==> config.mk <==
export PLATFORM = asap7
export DESIGN_NAME = serial_sub_unit
export DESIGN_NICKNAME = d
export VERILOG_FILES = /design/src/rtl/serial_sub_unit.sv
export SDC_FILE = /design/constraint.sdc
export NUM_CORES = 1
export LEC_CHECK = 0
export ABC_CLOCK_PERIOD_IN_PS = 150
export BUFFER_PORTS_ARGS = -buffer_cell BUFx2_ASAP7_75t_R
export CAP_MARGIN = 10
export CORE_MARGIN = 1
export CORE_UTILIZATION = 40
export CORNER = BC
export CTS_BUF_LIST = BUFx4_ASAP7_75t_R BUFx8_ASAP7_75t_R
export DETAILED_ROUTE_END_ITERATION = 7
export HOLD_SLACK_MARGIN = 5.0
export MAX_ROUTING_LAYER = M5
export PLACE_DENSITY = 0.66
export SYNTH_ARGS = -nofsm -noshare
export SYNTH_HDL_FRONTEND = slang
export SYNTH_SLANG_ARGS = --single-unit
==> constraint.sdc <==
# times in ps, capacitances in fF
create_clock -name clk -period 150 [get_ports clk]
set_clock_uncertainty 20 [all_clocks]
set_input_delay 7.5 -clock clk [delete_from_list [all_inputs] [get_ports clk]]
set_output_delay 7.5 -clock clk [all_outputs]
set_load 0.5 [all_outputs]
==> src/rtl/serial_sub_unit.sv <==
// serial_sub_unit: bit-serial subtractor, LSB first.
// Computes diff = (a - b - bin) mod 2^WIDTH and bout = (a < b + bin), one bit
// per clock, with a valid/ready handshake on both sides. Only one operation is
// in flight at a time.
//
// State table:
//   state | meaning
//   IDLE  | waiting for operands, in_ready=1
//   SHIFT | one difference bit per edge, counter counts down to terminal 1
//   DONE  | result held on diff/bout with out_valid=1 until out_ready
//
// Ports:
//   clk        rising-edge clock
//   rst        synchronous reset, active-high
//   in_valid   operands present on a, b, bin
//   in_ready   unit can accept operands (IDLE)
//   a, b, bin  minuend, subtrahend, borrow-in (sampled at the accept edge only)
//   out_valid  diff/bout hold a completed result (DONE)
//   out_ready  consumer accepts the result
//   diff, bout difference and borrow-out
//   busy       operation in progress (SHIFT or DONE)
module serial_sub_unit #(
  parameter int WIDTH = 2
) (
  input  logic             clk,
  input  logic             rst,
  input  logic             in_valid,
  output logic             in_ready,
  input  logic [WIDTH-1:0] a,
  input  logic [WIDTH-1:0] b,
  input  logic             bin,
  output logic             out_valid,
  input  logic             out_ready,
  output logic [WIDTH-1:0] diff,
  output logic             bout,
  output logic             busy
);

  localparam int CW = $clog2(WIDTH + 1);

  localparam logic [1:0] IDLE  = 2'd0;
  localparam logic [1:0] SHIFT = 2'd1;
  localparam logic [1:0] DONE  = 2'd2;

  localparam logic [CW-1:0] CNT_LOAD = CW'(WIDTH);
  localparam logic [CW-1:0] CNT_LAST = CW'(1);

  logic [1:0]       state;
  logic [WIDTH-1:0] a_sh;
  logic [WIDTH-1:0] b_sh;
  logic [WIDTH-1:0] res_sh;
  logic             brw;
  logic [CW-1:0]    cnt;

  logic             d;
  logic             brw_next;
  logic [WIDTH-1:0] res_next;

  // Full-subtractor cell on the current LSBs.
  always_comb begin
    d        = a_sh[0] ^ b_sh[0] ^ brw;
    brw_next = (~a_sh[0] & b_sh[0]) | (~a_sh[0] & brw) | (b_sh[0] & brw);
    // New bit enters at the MSB so that after WIDTH shifts the LSB-first
    // stream lands in natural bit order; written this way to stay legal
    // for WIDTH=1.
    res_next            = res_sh >> 1;
    res_next[WIDTH-1]   = d;
  end

  always_ff @(posedge clk) begin
    if (rst) begin
      state  <= IDLE;
      a_sh   <= '0;
      b_sh   <= '0;
      res_sh <= '0;
      brw    <= 1'b0;
      cnt    <= '0;
      diff   <= '0;
      bout   <= 1'b0;
    end else begin
      case (state)
        IDLE: begin
          if (in_valid) begin
            a_sh   <= a;
            b_sh   <= b;
            brw    <= bin;
            res_sh <= '0;
            cnt    <= CNT_LOAD;
            state  <= SHIFT;
          end
        end
        SHIFT: begin
          a_sh   <= a_sh >> 1;
          b_sh   <= b_sh >> 1;
          res_sh <= res_next;
          brw    <= brw_next;
          cnt    <= cnt - CW'(1);
          if (cnt == CNT_LAST) begin
            diff  <= res_next;
            bout  <= brw_next;
            state <= DONE;
          end
        end
        DONE: begin
          if (out_ready) begin
            state <= IDLE;
          end
        end
        default: state <= IDLE;
      endcase
    end
  end

  assign in_ready  = (state == IDLE);
  assign out_valid = (state == DONE);
  assign busy      = (state != IDLE);

endmodule

==> metrics.md <==
| Metric | Value |
|---|---|
| Place WS | -9.13 ps |
| Fillers | about 130 |
| Fraction of registers with async set/reset | 0 |
| Period Utilization, post-route | 1.06 |
| Kind of critical path | flop to flop |
| Status | complete, but fails checks |
| Post-synth top area cell | DFFHQNx1 |
| Vias per cell | between 5 and 6 |
| Yosys cell types | 20 |
| # IOs | 15 |
| H-tree depth | 1 |
| Gr ovfl total | 0 |
| Routability cong. | around 0.5 |
| First-pass GRT wire length | just over 300 um |
| Failing checks | setup timing |
| Via count | about 800 |
| Final hold vios | 0 |
| Area of the multi-input gates | 4.42 um2 |
| # nets final | ~130 |
| VDD IR max | around 6600 uV |
| Die H | around 6.7 um |
| Die area | about 45 um2 |
| Total power | about 0.35 mW |
| Seq pwr share | 0.436 |
| Vias in the first global route | 793 |
| Initial Utilization | 0.417 |
| Slew HR | 0.879 |
| GRT Total Usage | 0.0722 |
| Crit path time final | between 150 and 200 ps |
| P_int | roughly 0.25 mW |
| Clock Power Share | 0.282 |
| Net Sw Frac | 0.278 |
| Share of post-route cells with drive strength above 1 | 0.626 |
| Final setup fails | 11 |
| Synth area leaders | DFFHQNx1, NAND2x1, OA21x2 |
| Worst EP required | roughly 160 ps |
| Post-Syn Area | between 8 and 9 um2 |
| Startpoint Class | flop |
| Final std cells w/o fill | approximately 160 |
| Routed wire per std cell | between 1 and 1.5 um |
| # rows | 17 |
| Pwr dens | between 20000 and 25000 mW/mm2 |
| Clk Latency, worst-skew pair | 37 ps |
| Setup TNS | -60.0 ps |
| Sequential fraction of the synthesis area | 0.421 |
| Core area | 21.6 um2 |
| Main flop type after synthesis | DFFHQNx1 |
| Syn Area/Cell | between 0.1 and 0.15 um2 |
| Share of total power in combinational logic | 0.282 |
| Antenna Violating Nets Remaining | 0 |
| Routed WL | around 180 um |
| Least-Margin Pin Slew | between 30 and 40 ps |
| DP Cell Count | 124 |
| Hold Path Class | input port to flop |
| Lkg Pwr | approximately 9.2 nW |
| Slack of the critical path | -9.52 ps |
| Pin count of the biggest net entering global routing | 9 |
| DRC violations left | 0 |
| Peak Freq | between 6 and 7 GHz |
| CP Max Fanout | 7 |
| Sequential Area | roughly 3.8 um2 |
| Inserted Diodes | 0 |
| Area growth, synth to finish | 60.8% |
| Synth warnings | 1 |
| Port buffer count | 14 |
| Crit path DAT | roughly 170 ps |
| MaxCap Viol Count | 0 |
| Number of max-slew violations in the final report | 0 |
| Initial DRC count | 16 |
| Num CTS Buffers | 3 |
| Clock net sink count | 13 |
| Post-DP HPWL | approximately 120 um |
| Initial DRT Pass Iterations | 2 |
| Root Buffer Master | BUFx4 |
| Synth top area share | 0.421 |
| Post-layout util | 0.671 |
| Worst-path clk slew | around 14 ps |
| Max clock buf depth | 2 |
| Syn Nets | roughly 80 |
| Critical path capture point type | flop |
| Cells after synthesis | between 60 and 70 |
| Yosys reg bits | 13 |
| RSZ-0062 raised after global routing | yes |
| Chip width | between 6 and 7 um |
| P_sw | between 0.09 and 0.1 mW |
| CTS tree | done |
-- final timing paths --
| kind | startpoint | end | slack (ps) | cells after the start |
|---|---|---|---|---|
| setup / recovery | state[1] | b_sh[0] | -10 | 6 |
| hold / removal | bin | brw | 5 | 6 |
| hold reg to reg | b_sh[1] | b_sh[1] | 30 | 2 |
| setup reg to reg | state[1] | b_sh[0] | -10 | 6 |
-- cell families (layout without fill, tap and decap cells) --
| logic type | after synthesis | count (layout) | share of synthesized area |
|---|---|---|---|
| compound gates | 19 | 19 | 0.261 |
| buf+inv | 16 | 71 | 0.109 |
| fa+ha+maj | 1 | 1 | 0.0227 |
| simple gates | 19 | 19 | 0.186 |
| flops | 13 | 13 | 0.421 |
-- Yosys cell counts, types with 2 or more instances --
library cell and n:
DFFHQNx1 13, INVx1 11, NAND2x1 10, OA21x2 7, OA211x2 5, AOI221x1 3, AND2x2 2, AND3x1 2
BUFx6f 2, NOR2x1 2, OR3x1 2
-- routing by layer --
layer  wire length, um  vias to the layer above  GRT usage
M7                   0                        -          -
M3                  93                       38      0.116
M1                   -                      333          -
M2                  67                      415      0.104
M6                   0                        0          -
M5                   5                        0     0.0239
M4                  15                       10     0.0262
-- layout by cell type, fill, tap and decap left out, types with 2 or more instances in the layout --
master    count
BUFx2        38
BUFx3        14
DFFHQNx1     13
INVx1        11
NAND2x1       8
OA21x2        7
OA211x2       5
AOI221x1      3
BUFx4         3
NAND2x2       2
INVx2         2
OR3x1         2
AND3x1        2
NOR2x1        2
BUFx6f        2
-- critical path: stages (launching register included) --
cell      delay (ps)
DFFHQNx1          46
BUFx6f            20
BUFx6f            13
NAND2x2           13
BUFx3             17
NAND2x1            7
AOI221x1          11
-- repair_timing --
action / in CTS / in global routing
endpoints found under the hold margin: 13 / 0
setup buffers: 2 / 0
endpoints found under the setup margin: 10 / 14
hold buffers: 27 / 0
pin swaps: 1 / 0
gates resized for setup: 4 / 2
-- power by group through the flow --
stage,combinational [mW],sequential (mW),clock [mW]
4_1_cts,0.0975,0.152,0.0969
3_3_place_gp,0.0797,0.156,0
3_5_place_dp,0.0796,0.156,0
5_1_grt,0.103,0.153,0.103
2_1_floorplan,0.0526,0.156,0
6_report,0.0985,0.152,0.0983
-- area by class of cell --
cell class	instances	area share
sequential	13	0.262
clock buffer	3	0.0212
multi-input combinational	39	0.305
tap	34	0.0685
clock inverter	1	0.00403
inverter	13	0.0423
timing repair buffer	54	0.296
-- registers in the layout, indices dropped and copies added (netlist names) --
signal  flops
cnt         2
b_sh        2
state       2
diff        2
bout        1
a_sh        2
brw         1
res_sh      1
-- stage by stage --
step | instance area (um2) | hold slack (ps)
finish | 14.5 | 5.21
global route | 14.5 | 5.30
CTS | 14.4 | 5.18
detailed placement | 11.7 | 3.93
global placement | 11.7 | 3.87
floorplan | 9.05 | -4.71
No activity file was read; power rests on OpenSTA's default activity.
